## config.mk

```make
export PLATFORM = ihp-sg13g2
export DESIGN_NAME = reset_sequencer
export DESIGN_NICKNAME = d
export VERILOG_FILES = /design/src/rtl/reset_seq_pkg.sv /design/src/rtl/reset_sequencer_sync_n.sv /design/src/rtl/reset_sequencer.sv
export SDC_FILE = /design/constraint.sdc
export NUM_CORES = 1
export LEC_CHECK = 0
export BUFFER_PORTS_ARGS = -buffer_cell sg13g2_buf_4
export CORE_AREA = 24 24 87 90
export CTS_CLUSTER_DIAMETER = 50
export CTS_CLUSTER_SIZE = 7
export DETAILED_ROUTE_END_ITERATION = 6
export DIE_AREA = 0 0 111 114
export GPL_TIMING_DRIVEN = 0
export PLACE_DENSITY = 0.85
export SLEW_MARGIN = 20
export SYNTH_ARGS = -nofsm -noshare
export SYNTH_HDL_FRONTEND = slang
export SYNTH_SLANG_ARGS = --single-unit
```

## constraint.sdc

```tcl
create_clock -name clk -period 1.1 [get_ports clk]
set_clock_uncertainty 0.05 [all_clocks]
set_input_delay 0.055 -clock clk [delete_from_list [all_inputs] [get_ports clk]]
set_output_delay 0.055 -clock clk [all_outputs]
set_load 0.02 [all_outputs]
```

## src/rtl/reset_seq_pkg.sv

```systemverilog
// reset_seq_pkg: shared state encoding and widths for the reset sequencer
package reset_seq_pkg;
  typedef enum logic [1:0] {HOLD, RELEASE, RUN} state_t;
  localparam int LOST_W = 8;
endpackage

```

## src/rtl/reset_sequencer_sync_n.sv

```systemverilog
// sync_n: STAGES-deep flop chain bringing an asynchronous level into the clk domain
module sync_n #(
  parameter int STAGES = 2
) (
  input  logic clk,
  input  logic reset,
  input  logic i_d,
  output logic o_q
);
  logic [STAGES-1:0] r_sync;
  always_ff @(posedge clk) begin
    if (reset) r_sync <= '0;
    else       r_sync <= {r_sync[STAGES-2:0], i_d};
  end
  assign o_q = r_sync[STAGES-1];
endmodule

```

## src/rtl/reset_sequencer.sv

```systemverilog
// reset_sequencer: holds reset until PLL lock is stable, then releases domains in staggered order
module reset_sequencer
  import reset_seq_pkg::*;
#(
  parameter int NUM_DOMAINS    = 3,
  parameter int SYNC_STAGES    = 2,
  parameter int HOLD_CYCLES    = 15,
  parameter int STAGGER_CYCLES = 4
) (
  input  logic                   clk,
  input  logic                   reset,
  input  logic                   locked_async,
  input  logic                   sw_req,
  output logic [NUM_DOMAINS-1:0] rst_out,
  output logic                   ready,
  output logic [LOST_W-1:0]      lock_lost_count
);
  localparam int HW = HOLD_CYCLES > 1 ? $clog2(HOLD_CYCLES) : 1;
  localparam int SW = STAGGER_CYCLES > 1 ? $clog2(STAGGER_CYCLES) : 1;
  localparam int DW = NUM_DOMAINS > 1 ? $clog2(NUM_DOMAINS) : 1;
  state_t                 r_state;
  logic [HW-1:0]          r_hold;
  logic [SW-1:0]          r_stg;
  logic [DW-1:0]          r_dom;
  logic [NUM_DOMAINS-1:0] r_rst;
  logic                   r_ready;
  logic [LOST_W-1:0]      r_lost;
  logic                   w_locked_s;
  logic                   w_abort;
  sync_n #(.STAGES(SYNC_STAGES)) u_sync (
    .clk   (clk),
    .reset (reset),
    .i_d   (locked_async),
    .o_q   (w_locked_s)
  );
  assign w_abort = !w_locked_s || sw_req;
  // r_dom names the next domain to release; domain 0 is released on leaving HOLD
  always_ff @(posedge clk) begin
    if (reset) begin
      r_state <= HOLD;
      r_hold  <= '0;
      r_stg   <= '0;
      r_dom   <= '0;
      r_rst   <= '1;
      r_ready <= 1'b0;
      r_lost  <= '0;
    end else if (r_state != HOLD && w_abort) begin
      r_state <= HOLD;
      r_hold  <= '0;
      r_stg   <= '0;
      r_dom   <= '0;
      r_rst   <= '1;
      r_ready <= 1'b0;
      if (!w_locked_s && r_lost != '1) r_lost <= r_lost + 1'b1;
    end else begin
      case (r_state)
        HOLD: begin
          if (w_abort) r_hold <= '0;
          else if (r_hold == HW'(HOLD_CYCLES-1)) begin
            r_hold <= '0;
            r_stg  <= '0;
            if (NUM_DOMAINS == 1) begin
              r_state <= RUN;
              r_rst   <= '0;
            end else begin
              r_state  <= RELEASE;
              r_rst[0] <= 1'b0;
              r_dom    <= DW'(1);
            end
          end else r_hold <= r_hold + 1'b1;
        end
        RELEASE: begin
          if (r_stg == SW'(STAGGER_CYCLES-1)) begin
            r_stg        <= '0;
            r_rst[r_dom] <= 1'b0;
            if (r_dom == DW'(NUM_DOMAINS-1)) r_state <= RUN;
            else r_dom <= r_dom + 1'b1;
          end else r_stg <= r_stg + 1'b1;
        end
        default: r_ready <= 1'b1;
      endcase
    end
  end
  assign rst_out         = r_rst;
  assign ready           = r_ready;
  assign lock_lost_count = r_lost;
endmodule
```

## ihp-sg13g2_excerpts/config.mk

```make
# Excerpt of ihp-sg13g2/config.mk
# A value set with ?= is a default, which the design's own settings replace.
export DONT_USE_CELLS += \
sg13g2_lgcp_1 \
sg13g2_sighold \
sg13g2_slgcp_1 \
sg13g2_dfrbp_2
export MIN_ROUTING_LAYER    ?= Metal2
export MAX_ROUTING_LAYER    ?= Metal5
```

## ihp-sg13g2_excerpts/tech.lef

```lef
# Excerpt of ihp-sg13g2/lef/sg13g2_tech.lef
LAYER Metal1
  TYPE ROUTING ;
  DIRECTION HORIZONTAL ;
  PITCH 0.42 ;
  WIDTH 0.16 ;
END Metal1
LAYER Metal2
  TYPE ROUTING ;
  DIRECTION VERTICAL ;
  PITCH 0.48 ;
  WIDTH 0.20 ;
END Metal2
LAYER Metal3
  TYPE ROUTING ;
  DIRECTION HORIZONTAL ;
  PITCH 0.42 ;
  WIDTH 0.20 ;
END Metal3
LAYER Metal4
  TYPE ROUTING ;
  DIRECTION VERTICAL ;
  PITCH 0.48 ;
  WIDTH 0.20 ;
END Metal4
LAYER Metal5
  TYPE ROUTING ;
  DIRECTION HORIZONTAL ;
  PITCH 0.42 ;
  WIDTH 0.20 ;
END Metal5
# Excerpt of ihp-sg13g2/lef/sg13g2_stdcell.lef
SITE CoreSite
  CLASS CORE ;
  SIZE 0.48 BY 3.78 ;
END CoreSite
```

## ihp-sg13g2_excerpts/setRC.tcl

```tcl
# Excerpt of ihp-sg13g2/setRC.tcl
# Resistance in kohm and capacitance in pF, per um of wire. Final timing uses extracted values instead.
set_layer_rc -layer Metal2 -resistance 2.53519E-03 -capacitance 1.69121E-04
set_layer_rc -layer Metal3 -resistance 1.54329E-03 -capacitance 1.82832E-04
set_layer_rc -layer Metal4 -resistance 6.31424E-04 -capacitance 1.66454E-04
set_layer_rc -layer Metal5 -resistance 6.84051E-04 -capacitance 8.57431E-05
set_wire_rc -signal -resistance 2.07259E-03 -capacitance 1.73072E-04
set_wire_rc -clock -resistance 2.48603E-03 -capacitance 1.44812E-04
```

## ihp-sg13g2_excerpts/cells.lib

```liberty
/* An excerpt, not the whole library; the values are those that the flow read. It holds, for a
   selection of cell families, the type with the most instances after synthesis of the first run. It
   also covers part of the worst setup path after layout of the first run. Some of that path's arcs
   have their delay table, with only the index points near the path's slews and loads. Other cells,
   attributes and tables are omitted. */
/* ihp-sg13g2/lib/sg13g2_stdcell_typ_1p20V_25C.lib */
library (sg13g2_stdcell_typ_1p20V_25C) {
  delay_model : table_lookup;
  capacitive_load_unit (1,pf);
  leakage_power_unit : "1pW";
  time_unit : "1ns";
  voltage_unit : "1V";
  nom_temperature : 25;
  nom_voltage : 1.2;
  operating_conditions (sg13g2_stdcell_typ_1p20V_25C) {
    process : 1;
    temperature : 25;
    voltage : 1.2;
  }
  lu_table_template (TIMING_DELAY_7x7ds1) {
    variable_1 : input_net_transition;
    variable_2 : total_output_net_capacitance;
  }
  cell (sg13g2_a21oi_1) {
    area : 9.072;
    cell_leakage_power : 114.477;
    pin (Y) {
      direction : "output";
      function : "!((A1*A2)+B1)";
    }
    pin (A1) {
      direction : "input";
      capacitance : 0.00301392;
    }
    pin (A2) {
      direction : "input";
      capacitance : 0.00304949;
    }
    pin (B1) {
      direction : "input";
      capacitance : 0.00287829;
    }
  }
  cell (sg13g2_and4_1) {
    area : 14.5152;
    pin (X) {
      direction : "output";
      function : "(A*B*C*D)";
      timing () {
        related_pin : "D";
        timing_sense : positive_unate;
        timing_type : combinational;
        cell_rise (TIMING_DELAY_7x7ds1) {
          index_1 ("0.0186, 0.0966");
          index_2 ("0.001, 0.0234");
          values ( \
            "0.139669, 0.222515", \
            "0.167619, 0.250848" \
          );
        }
      }
    }
    pin (A) {
      direction : "input";
      capacitance : 0.00236977;
    }
    pin (B) {
      direction : "input";
      capacitance : 0.00249579;
    }
    pin (C) {
      direction : "input";
      capacitance : 0.00249119;
    }
    pin (D) {
      direction : "input";
      capacitance : 0.00249915;
    }
  }
  cell (sg13g2_buf_2) {
    area : 9.072;
    pin (X) {
      direction : "output";
      function : "A";
      timing () {
        related_pin : "A";
        timing_sense : positive_unate;
        timing_type : combinational;
        cell_fall (TIMING_DELAY_7x7ds1) {
          index_1 ("0.0186, 0.0966, 0.174");
          index_2 ("0.001, 0.0468, 0.078");
          values ( \
            "0.0610477, 0.122568, 0.157706", \
            "0.0973287, 0.160149, 0.195372", \
            "0.121182, 0.185907, 0.221283" \
          );
        }
      }
    }
    pin (A) {
      direction : "input";
      capacitance : 0.00261926;
    }
  }
  cell (sg13g2_dfrbpq_1) {
    area : 48.9888;
    cell_leakage_power : 510.516;
    pin (Q) {
      direction : "output";
      function : "IQ";
      timing () {
        related_pin : "CLK";
        timing_sense : non_unate;
        timing_type : rising_edge;
        cell_rise (TIMING_DELAY_7x7ds1) {
          index_1 ("0.0186, 0.0966");
          index_2 ("0.001, 0.0234");
          values ( \
            "0.156312, 0.221556", \
            "0.193883, 0.259702" \
          );
        }
      }
    }
    pin (CLK) {
      direction : "input";
      capacitance : 0.00276968;
    }
    pin (D) {
      direction : "input";
      capacitance : 0.00141962;
    }
    pin (RESET_B) {
      direction : "input";
      capacitance : 0.00508666;
    }
    ff (IQ,IQN) {
      clear : "RESET_B'";
      clocked_on : "CLK";
      next_state : "D";
    }
  }
  cell (sg13g2_nor2_2) {
    area : 10.8864;
    pin (Y) {
      direction : "output";
      function : "!(A+B)";
      timing () {
        related_pin : "B";
        timing_sense : negative_unate;
        timing_type : combinational;
        cell_fall (TIMING_DELAY_7x7ds1) {
          index_1 ("0.0966, 0.174");
          index_2 ("0.001, 0.0234");
          values ( \
            "0.0386333, 0.0870498", \
            "0.0485818, 0.112864" \
          );
        }
      }
    }
    pin (A) {
      direction : "input";
      capacitance : 0.00580332;
    }
    pin (B) {
      direction : "input";
      capacitance : 0.00560432;
    }
  }
  cell (sg13g2_nor3_1) {
    area : 9.072;
    cell_leakage_power : 95.0841;
    pin (Y) {
      direction : "output";
      function : "!(A+B+C)";
      timing () {
        related_pin : "C";
        timing_sense : negative_unate;
        timing_type : combinational;
        cell_fall (TIMING_DELAY_7x7ds1) {
          index_1 ("0.0186, 0.0966");
          index_2 ("0.001, 0.0234, 0.039");
          values ( \
            "0.0238641, 0.073307, 0.106512", \
            "0.0474234, 0.119443, 0.155677" \
          );
        }
      }
    }
    pin (A) {
      direction : "input";
      capacitance : 0.00301098;
    }
    pin (B) {
      direction : "input";
      capacitance : 0.00302226;
    }
    pin (C) {
      direction : "input";
      capacitance : 0.00289876;
    }
  }
  cell (sg13g2_nor4_2) {
    area : 21.7728;
    pin (Y) {
      direction : "output";
      function : "!(A+B+C+D)";
      timing () {
        related_pin : "C";
        timing_sense : negative_unate;
        timing_type : combinational;
        cell_rise (TIMING_DELAY_7x7ds1) {
          index_1 ("0.0186, 0.0966, 0.174");
          index_2 ("0.001, 0.0468, 0.078");
          values ( \
            "0.0914896, 0.366506, 0.550948", \
            "0.115165, 0.392629, 0.577629", \
            "0.13108, 0.416917, 0.602156" \
          );
        }
      }
    }
    pin (A) {
      direction : "input";
      capacitance : 0.00575888;
    }
    pin (B) {
      direction : "input";
      capacitance : 0.00571716;
    }
    pin (C) {
      direction : "input";
      capacitance : 0.00567206;
    }
    pin (D) {
      direction : "input";
      capacitance : 0.00553397;
    }
  }
}
```

; Yosys cells after proc, flatten, opt, wreduce, memory -nomap -nowiden
; Index checks and enable logic that the tools add are counted.
; Widths: inputs -> output; s select.
[totals]
register_bits = 24
out_inout_bits = 12
elab_cells = 63
inputBits = 4
[classes]
addsub = 4
eq_ne = 10
bitwise_logic = 2
mux = 20
reduce_logical = 16
order_cmp = 2
[ops]
columns = operator, count
row1 = $mux 2, 9
row2 = $pmux 2 s2, 3
row3 = $ne 2x2->1 const B, 5
row4 = $reduce_and 5->1, 2
row5 = $add 8x1->8 const B, 1
row6 = $mux 4, 2
row7 = $ne 8x8->1 const B, 1
row8 = $add 2x1->2 const B, 2
row9 = $add 4x1->4 const B, 1
row10 = $eq 2x2->1 const B, 2
row11 = $eq 4x4->1 const B, 1
row12 = $mux 1, 4
row13 = $reduce_and 2->1, 2
row14 = $reduce_and 4->1, 1
row15 = $reduce_bool 2->1, 2
row16 = $reduce_or 2->1, 2
row17 = $and 3x3->3, 1
row18 = $logic_and 1x1->1, 3
row19 = $lt 2x3->1 const B, 1
row20 = $not 3->3, 1
row21 = $reduce_and 3->1, 1
row22 = $demux 1 s2, 1
row23 = $eq 2x1->1 const B, 1
row24 = $ge 2x1->1 const B, 1
row25 = 4 further kinds, 4

; Depth between registers and ports, before layout
; Gate-level depths: netlist of the first run.
[logic_depth]
ltp_word = 8
mapped_depth = 5
mapped_depth_nobuf = 4

; Cells and area by module
; From an unflattened synthesis of the first run, not the netlist that was laid out.
[unflattened]
hier_cells = 125
area_unflattened_um2 = 2126.4
[by_module_without_submodules]
columns = module, seq_area_each_um2, area_each_um2, n_inst, cells_per_inst
row1 = reset_sequencer, 1077.8, 2003.1, 1, 120
row2 = sync_n, 98.0, 123.4, 1, 5

; Worst setup path before layout of the first run
; Ideal clock, no wire load.
[synth_timing]
path_kind = reg2reg
start = register r_lost[2] (netlist: lock_lost_count[2])
end = register r_lost[6] (netlist: lock_lost_count[6])
period_less_slack_ps = 1042
n_path_buf = 0
path_slack_ps = 58
t_arrival_ps = 867
path_stages_with_launch = 5
setup_time_ps = 126
path_cell_list = dfrbpq_1 > nand4_1 > nor4_2 > and4_1 > nor3_1
[synth_via]
elab_chain_cells = 3
[synth_rtl]
columns = item, line
row1 = from (decl), reset_sequencer.sv:27  ; logic [LOST_W-1:0] r_lost;
row2 = from (signal assigned), reset_sequencer.sv:54  ; if (!w_locked_s && r_lost != '1) r_lost <= r_lost + 1'b1;
row3 = branches (longest 3 deep; another with $add 8x1->8), n/a
; Several ways; the timed one is not identified.
; A chain may end at the register's enable or synchronous reset.

; Worst setup path in the final report of the first run
[layout_timing]
start = register r_state[1]
end = register r_lost[6] (netlist: lock_lost_count[6])
[layout_via]
elab_chain_cells = 3
[layout_rtl]
columns = item, line
row1 = from (decl), reset_sequencer.sv:21  ; state_t r_state;
row2 = from (signal assigned), reset_sequencer.sv:40  ; r_state <= HOLD;
row3 = from (signal assigned), reset_sequencer.sv:48  ; r_state <= HOLD;
row4 = from (signal assigned), reset_sequencer.sv:63  ; r_state <= RUN;
row5 = $reduce_bool 2->1, reset_sequencer.sv:47  ; end else if (r_state != HOLD && w_abort) begin
row6 = $logic_and 1x1->1, reset_sequencer.sv:47
row7 = $reduce_and 2->1 (no line), n/a
; Every way passes these cells.

; The excerpt's cells in the synthesized netlist of the first run
[synth_cells_by_type]
columns = cell_type, count, total_area_um2
row1 = dfrbpq_1, 24, 1175.7
row2 = a21oi_1, 12, 108.9
row3 = nor3_1, 9, 81.6
row4 = and4_1, 2, 29.0
row5 = nor4_2, 1, 21.8
row6 = nor2_2, 1, 10.9
row7 = other types (22), 73, 684.0
row8 = all cells, 122, 2111.9

; Slew, load and delay along the final worst setup path of the first run
; Extracted parasitics: loads include the wires, and delays are computed at the effective capacitance, not at the whole load.
[layout_launch]
path_kind = reg2reg
launch_clk_at_ns = 0.1984
[layout_path_arcs]
columns = cell_type, pins, edges, wire_delay_in_ns, input_slew_ns, fanout, output_load_pF, arc_delay_ns, out_arrival_ns
row1 = dfrbpq_1, CLK->Q, rise->rise, 0.0000, 0.0644, 4, 0.0232, 0.2433, 0.4416
row2 = nor2_2, B->Y, rise->fall, 0.0002, 0.1004, 2, 0.0078, 0.0540, 0.4958
row3 = buf_2, A->X, fall->fall, 0.0001, 0.0362, 8, 0.0409, 0.1228, 0.6187
row4 = nor4_2, C->Y, fall->rise, 0.0005, 0.0749, 1, 0.0033, 0.1222, 0.7414
row5 = buf_2, A->X, rise->rise, 0.0000, 0.1042, 5, 0.0225, 0.1292, 0.8706
row6 = and4_1, D->X, rise->rise, 0.0004, 0.0576, 1, 0.0036, 0.1634, 1.0344
row7 = nor3_1, C->Y, rise->fall, 0.0000, 0.0424, 1, 0.0027, 0.0353, 1.0697
[layout_path_end]
t_arrival_ns = 1.0697
t_required_ns = 1.1326
path_slack_ns = 0.0629

==> results by group, run 1 <==
Critical path
  – CP max stage cell: dfrbpq_1
  – WP buf/inv: 2
  – CP Class: reg2reg
  – Critical path's top delay family: simple AND/OR/NAND/NOR gates
  – Critical Path End Type: flop
  – Top cell by count, worst path: buf_2
  – Required time worst endpoint: 1130 ps
  – Crit path max fanout: 8
  – Worst setup SP type: flop
  – Cell Chain, Critical Path: nor2_2, buf_2, nor4_2, buf_2, and4_1, nor3_1
  – Critical path's largest stage delay: 240 ps
  – CP arrival: 1070 ps

Logic synthesis
  – Cell taking the most area after synthesis: dfrbpq_1
  – Synth top area cells: dfrbpq_1 (56%), a21oi_1 (5.2%), nor3_1 (3.9%)
  – Cell Area, Synth: 0.002112 mm²
  – Synth top area share: 0.5567
  – Register area share after synthesis: 0.5567
  – Mapped Cells: 122
  – Yosys cell types: 28
  – Syn Area/Cell: 17.31 µm²
  – Synth Warn #: 1
  – Synth Register Bits: 24

STA
  – Final min period: 1037 ps
  – Slew Viols, Final: 0
  – Worst-Margin Slew: 187.2 ps
  – Period utilization: 0.9429
  – Max-fanout violation count: 0
  – Max_slew headroom: 0.9253
  – Hold Vio Cnt, Final: 0
  – Fmax: 964.2 MHz
  – Final hold slack: 57.58 ps
  – Final number of setup-violating endpoints: 0

Detailed routing
  – Post-route DRC: 0
  – Vias per cell: 5.791
  – DR vias: 996
  – Avg WL per Cell: 20.51 µm
  – Starting DRT DRC Count: 67
  – Total wire length: 3.527 mm
  – Drt pass-1 iters: 4
  – ANT nets after route: 0

Cells and area
  – Fin util: 0.6947
  – Antenna cell count: 0
  – # fillers: 180
  – Final nets: 178
  – P&R area growth vs syn: 25.09%
  – Share of cells above drive strength 1: 0.1860

GRT
  – First-pass GRT wire length: 5.810 mm
  – Initial antenna violation count: 0
  – Largest net degree at the start of global routing: 9
  – Total Routing Usage GR: 0.04215
  – GR Overflow Total: 0
  – Vias in the first global route: 942

Floorplan
  – FP Rows: 16
  – Num tapcells: 0
  – Starting density of the core: 0.5553
  – # IOs: 16
  – Die Span Y: 114 µm
  – Die ar.: 0.01265 mm²
  – Die X: 111 µm
  – Core ar.: 0.003803 mm²

Clock tree
  – Root buffer cell: buf_2
  – H-tree Lvls: 2
  – Clock Path Buffers: 2
  – CTS Sinks: 24
  – CTS clk-pin slew, worst paths: 60 ps
  – CTS tree: done
  – Clock Latency Late Sink: 210 ps
  – TritonCTS buffer count: 5

Place
  – I/O Buffers: 14
  – Final Wtd Congestion: 0.4612
  – DP HPWL: 2.722 mm

Power and ir drop
  – Leakage dissipation: 86.13 nW
  – Tot Pwr: 1.462 mW
  – Pwr dens: 553.3 mW/mm²
  – Peak supply drop: 3535 µV

Hold path
  – Min-delay worst type: in2reg

Run
  – MaxCap Viol Count: 0

Status
  – Outcome: complete, no violations
per-stage QoR:
stage	cell area [µm²]	setup WS (ps)	setup TNS (ps)	std cells
2_1_floorplan	2279	57.87	0	145
3_3_place_gp	2482	27.68	0	159
3_5_place_dp	2504	-27.55	-27.55	162
4_1_cts	2602	0.8897	0	170
5_1_grt	2642	-7.051	-9.778	172
6_report	2642	62.86	0	172
worst register-to-register path, delay by kind of cell, from the launching register on:
family        cells  stage delay, ps
simple gates      4             370
buf+inv           2             250
flops             1             240
layout make-up:
class	instances	area, µm²	area share
sequential	24	1181	0.4471
tie	24	174.2	0.06593
multi-input combinational	88	905.4	0.3427
timing repair buffer	22	283.0	0.1071
inverter	7	38.10	0.01442
clock buffer	5	45.36	0.01717
buffer	2	14.52	0.005494
where the power goes:
part	switching [mW]	internal [mW]
clock network	0.175	0.0911
registers	0.00192	1.16
logic	0.0217	0.0141
synth_stat cells:
cell type / n
a21oi_1: 12
nand2b_1: 3
nor2_2: 1
inv_1: 7
and2_1: 1
xnor2_1: 1
nor2b_2: 1
a22oi_1: 1
nor2_1: 8
buf_1: 2
nand4_1: 3
nor3_1: 9
and3_1: 3
tiehi: 1
mux2_1: 1
dfrbpq_1: 24
nand3b_1: 3
nand2_1: 7
nor4_2: 1
a21o_1: 4
or4_1: 1
and4_1: 2
o21ai_1: 7
nor2b_1: 7
xor2_1: 2
or2_1: 2
nor4_1: 1
nand3_1: 7
placed cells by master, fill, tap and decap left out:
cell	n
xnor2_1	1
nand2_1	7
buf_2	7
or4_1	1
dfrbpq_2	3
nor4_2	1
nor2_1	8
nor4_1	1
dlygate4sd3_1	2
inv_1	7
buf_1	6
nand2b_1	2
dfrbpq_1	21
and3_1	3
and2_1	1
nor3_1	6
a21oi_1	12
nand3_1	7
a21o_1	4
nand4_1	3
nor3_2	3
nor2b_1	7
buf_4	14
nor2_2	1
or2_2	1
a22oi_1	1
nand3b_1	3
o21ai_1	7
mux2_1	1
xor2_1	2
nand2b_2	1
and4_1	2
tiehi	24
or2_1	1
nor2b_2	1
sequential cells by signal (all words and copies together), names as in the netlist:
signal and cells:
r_stg 2, lock_lost_count 8, r_dom 2, r_hold 4
u_sync.r_sync 2, r_state 2, ready 1, rst_out 3
metal layers:
metal | up-vias | share of wire | global-route usage | routed length (µm)
Metal5 | - | 0 | 0 | 0
Metal4 | 0 | 0.048 | 0 | 169
Metal3 | 43 | 0.40 | 0.06252 | 1407
Metal2 | 432 | 0.55 | 0.1130 | 1950
Metal1 | 521 | - | - | -
timing repair:
action / CTS / global route
pin swaps: 2 / 4
endpoints found under the setup margin: 3 / 11
hold endpoints to repair: 2 / 0
resized for setup: 4 / 5
hold buffers: 2 / 0
setup buffers: 1 / 2
cells by family after synthesis:
group | count (synthesis) | share of synthesized area
other cells | 1 | 0.003436
buf+inv | 9 | 0.02491
mux | 1 | 0.008591
xor+xnor | 3 | 0.02062
flops | 24 | 0.5567
compound gates | 24 | 0.1108
simple gates | 60 | 0.2749
path summary, 6_finish.rpt:
path,slack (ps),endpoint,start,cells after the start
setup / recovery,60,lock_lost_count[6],r_state[1],6
hold / removal,60,r_hold[3],reset,3
setup reg to reg,60,lock_lost_count[6],r_state[1],6
hold reg to reg,220,u_sync.r_sync[1],u_sync.r_sync[0],1
(Power assumes the default switching activity.)
==> run 2, diff against run 1 <==
--- a/config.mk
+++ b/config.mk
@@ -6,13 +6,14 @@
 export NUM_CORES = 1
 export LEC_CHECK = 0
 export BUFFER_PORTS_ARGS = -buffer_cell sg13g2_buf_4
-export CORE_AREA = 24 24 87 90
+export CORE_ASPECT_RATIO = 1.2
+export CORE_MARGIN = 24
+export CORE_UTILIZATION = 35
 export CTS_CLUSTER_DIAMETER = 50
 export CTS_CLUSTER_SIZE = 7
 export DETAILED_ROUTE_END_ITERATION = 6
-export DIE_AREA = 0 0 111 114
 export GPL_TIMING_DRIVEN = 0
-export PLACE_DENSITY = 0.85
+export PLACE_DENSITY = 0.62
 export SLEW_MARGIN = 20
 export SYNTH_ARGS = -nofsm -noshare
 export SYNTH_HDL_FRONTEND = slang
==> constraint.sdc (replaced) <==
create_clock -name clk -period 1.1 [get_ports clk]
set_clock_uncertainty 0.05 [all_clocks]
set_input_delay 0.055 -clock clk [delete_from_list [all_inputs] [get_ports clk]]
set_output_delay 0.055 -clock clk [all_outputs]
set_load 0.005 [all_outputs]
==> results by group, run 2 (synthesis gave the netlist of run 1 again) <==
Cells and area
  – Register area: 0.001181 mm²
  – # fillers: 349
  – Commonest non-fill, non-tap cell in the layout: tiehi
  – Antenna cell count: 0
  – P&R area growth vs syn: 26.20%
  – Area taken by multi-input logic gates: 896.3 µm²
  – Commonest cells after routing, fill and taps aside: tiehi (24), dfrbpq_1 (21), buf_4 (19), a21oi_1 (12)
  – Share of cells above drive strength 1: 0.1734
  – Final nets: 179
  – Max reg flops: 8

GRT
  – GR peak layer: Metal2
  – Largest net degree at the start of global routing: 9
  – Total Routing Usage GR: 0.03139
  – Metal2 GRT Util: 0.08247
  – GR Overflow Total: 0
  – Vias in the first global route: 910
  – Global Route Metal4 Usage: 0
  – First-pass GRT wire length: 5.414 mm
  – Initial antenna violation count: 0
  – Metal3 Resource Use GR: 0.04716

Power and ir drop
  – Peak supply drop: 3643 µV
  – Leakage dissipation: 191.7 nW
  – Tot Pwr: 1.550 mW
  – Pwr dens: 581.4 mW/mm²

STA
  – Hold Vio Cnt, Final: 0
  – Fin worst setup slack: 71.97 ps
  – Period utilization: 0.9346
  – Max-fanout violation count: 0
  – Final min period: 1028 ps
  – RSZ-0062 raised after global routing: yes
  – Max_slew headroom: 0.9113
  – Final number of setup-violating endpoints: 0
  – Fmax: 972.7 MHz
  – Worst-Margin Slew: 222.4 ps
  – Slew Viols, Final: 0

Floorplan
  – Core ar.: 0.005601 mm²
  – Starting density of the core: 0.3771
  – Die ar.: 0.01583 mm²
  – Die X: 118.9 µm
  – Die Span Y: 133.1 µm
  – # IOs: 16
  – Num tapcells: 0
  – FP Rows: 21

Detailed routing
  – Starting DRT DRC Count: 98
  – Vias per cell: 5.353
  – DR vias: 926
  – Post-route DRC: 0
  – Metal3 wire len: 1.330 mm
  – Drt pass-1 iters: 3
  – Metal4 WL post-DR: 38 µm
  – WL Metal2: 1.946 mm
  – Total wire length: 3.315 mm
  – ANT nets after route: 0
  – Avg WL per Cell: 19.16 µm

Critical path
  – Required time worst endpoint: 1120 ps
  – CP Class: reg2reg
  – Worst setup SP type: flop
  – Crit path max fanout: 8
  – CP arrival: 1050 ps
  – Critical Path End Type: flop

Clock tree
  – Root buffer cell: buf_4
  – H-tree Lvls: 2
  – CTS Sinks: 24
  – CTS tree: done
  – Clock Path Buffers: 2
  – Clock Latency Late Sink: 190 ps
  – TritonCTS buffer count: 5
  – CTS clk-pin slew, worst paths: 40 ps

Run
  – MaxCap Viol Count: 0

Place
  – Place WS: -9.913 ps
  – I/O Buffers: 14
  – Final Wtd Congestion: 0.4630
  – DP HPWL: 2.561 mm

Hold path
  – Min-delay worst type: in2reg

Status
  – Outcome: complete, no violations
-- run 2: cell count changes in the layout (fill, tap and decap cells not counted) --
cell and delta:
and3_1 -1, or2_2 -1, buf_1 +2, nor3_2 -1, or2_1 +1, and3_2 +1
buf_2 -6, buf_4 +5, nor3_1 +1
-- run 2: layout make-up --
type | instances | share of cell area
Sequential cell | 24 | 0.4432
Inverter | 7 | 0.01430
Multi-Input combinational cell | 88 | 0.3363
Buffer | 2 | 0.005446
Tie cell | 24 | 0.06535
Timing Repair Buffer | 23 | 0.1082
Clock buffer | 5 | 0.02723
-- run 2: power breakdown --
part / total (mW) / internal, mW / switching, mW
Combinational: 0.0346 / 0.0141 / 0.0204
Sequential: 1.17 / 1.17 / 0.00185
Clock: 0.348 / 0.168 / 0.180
-- run 2: path summary, 6_finish.rpt --
check,slack (ps),from,end,cells after the start
setup reg to reg,70,r_state[0],lock_lost_count[6],5
setup / recovery,70,r_state[0],lock_lost_count[6],5
hold reg to reg,210,u_sync.r_sync[0],u_sync.r_sync[1],1
hold / removal,70,reset,r_state[0],4
-- run 2: layer usage --
metal   vias up  share of wire
Metal5        -              0
Metal4        0          0.011
Metal3        8           0.40
Metal2      392           0.59
Metal1      526              -
-- run 2: critical path: stages, from the launching register on --
cell and delay [ps]:
dfrbpq_1 210, nor2_2 50, buf_2 120, nor4_2 220
and4_1 210, nor3_1 40
-- run 2: timing repair --
action	in CTS	in global routing
gates resized for setup	3	5
endpoints found under the setup margin	2	7
pin swaps	2	2
setup buffers	2	2
hold buffers	2	0
endpoints found under the hold margin	2	0
-- run 2: metrics by stage --
step           utilization  instances  hold slack (ps)  TNS, ps  cell area (µm²)
3_5_place_dp        0.4470        162            166.1   -9.913             2504
6_report            0.4759        173            68.32        0             2665
2_1_floorplan            -        145            95.13        0             2279
4_1_cts             0.4704        171            66.89        0             2635
3_3_place_gp        0.4431        159            159.5        0             2482
5_1_grt             0.4759        173            91.79   -10.21             2665
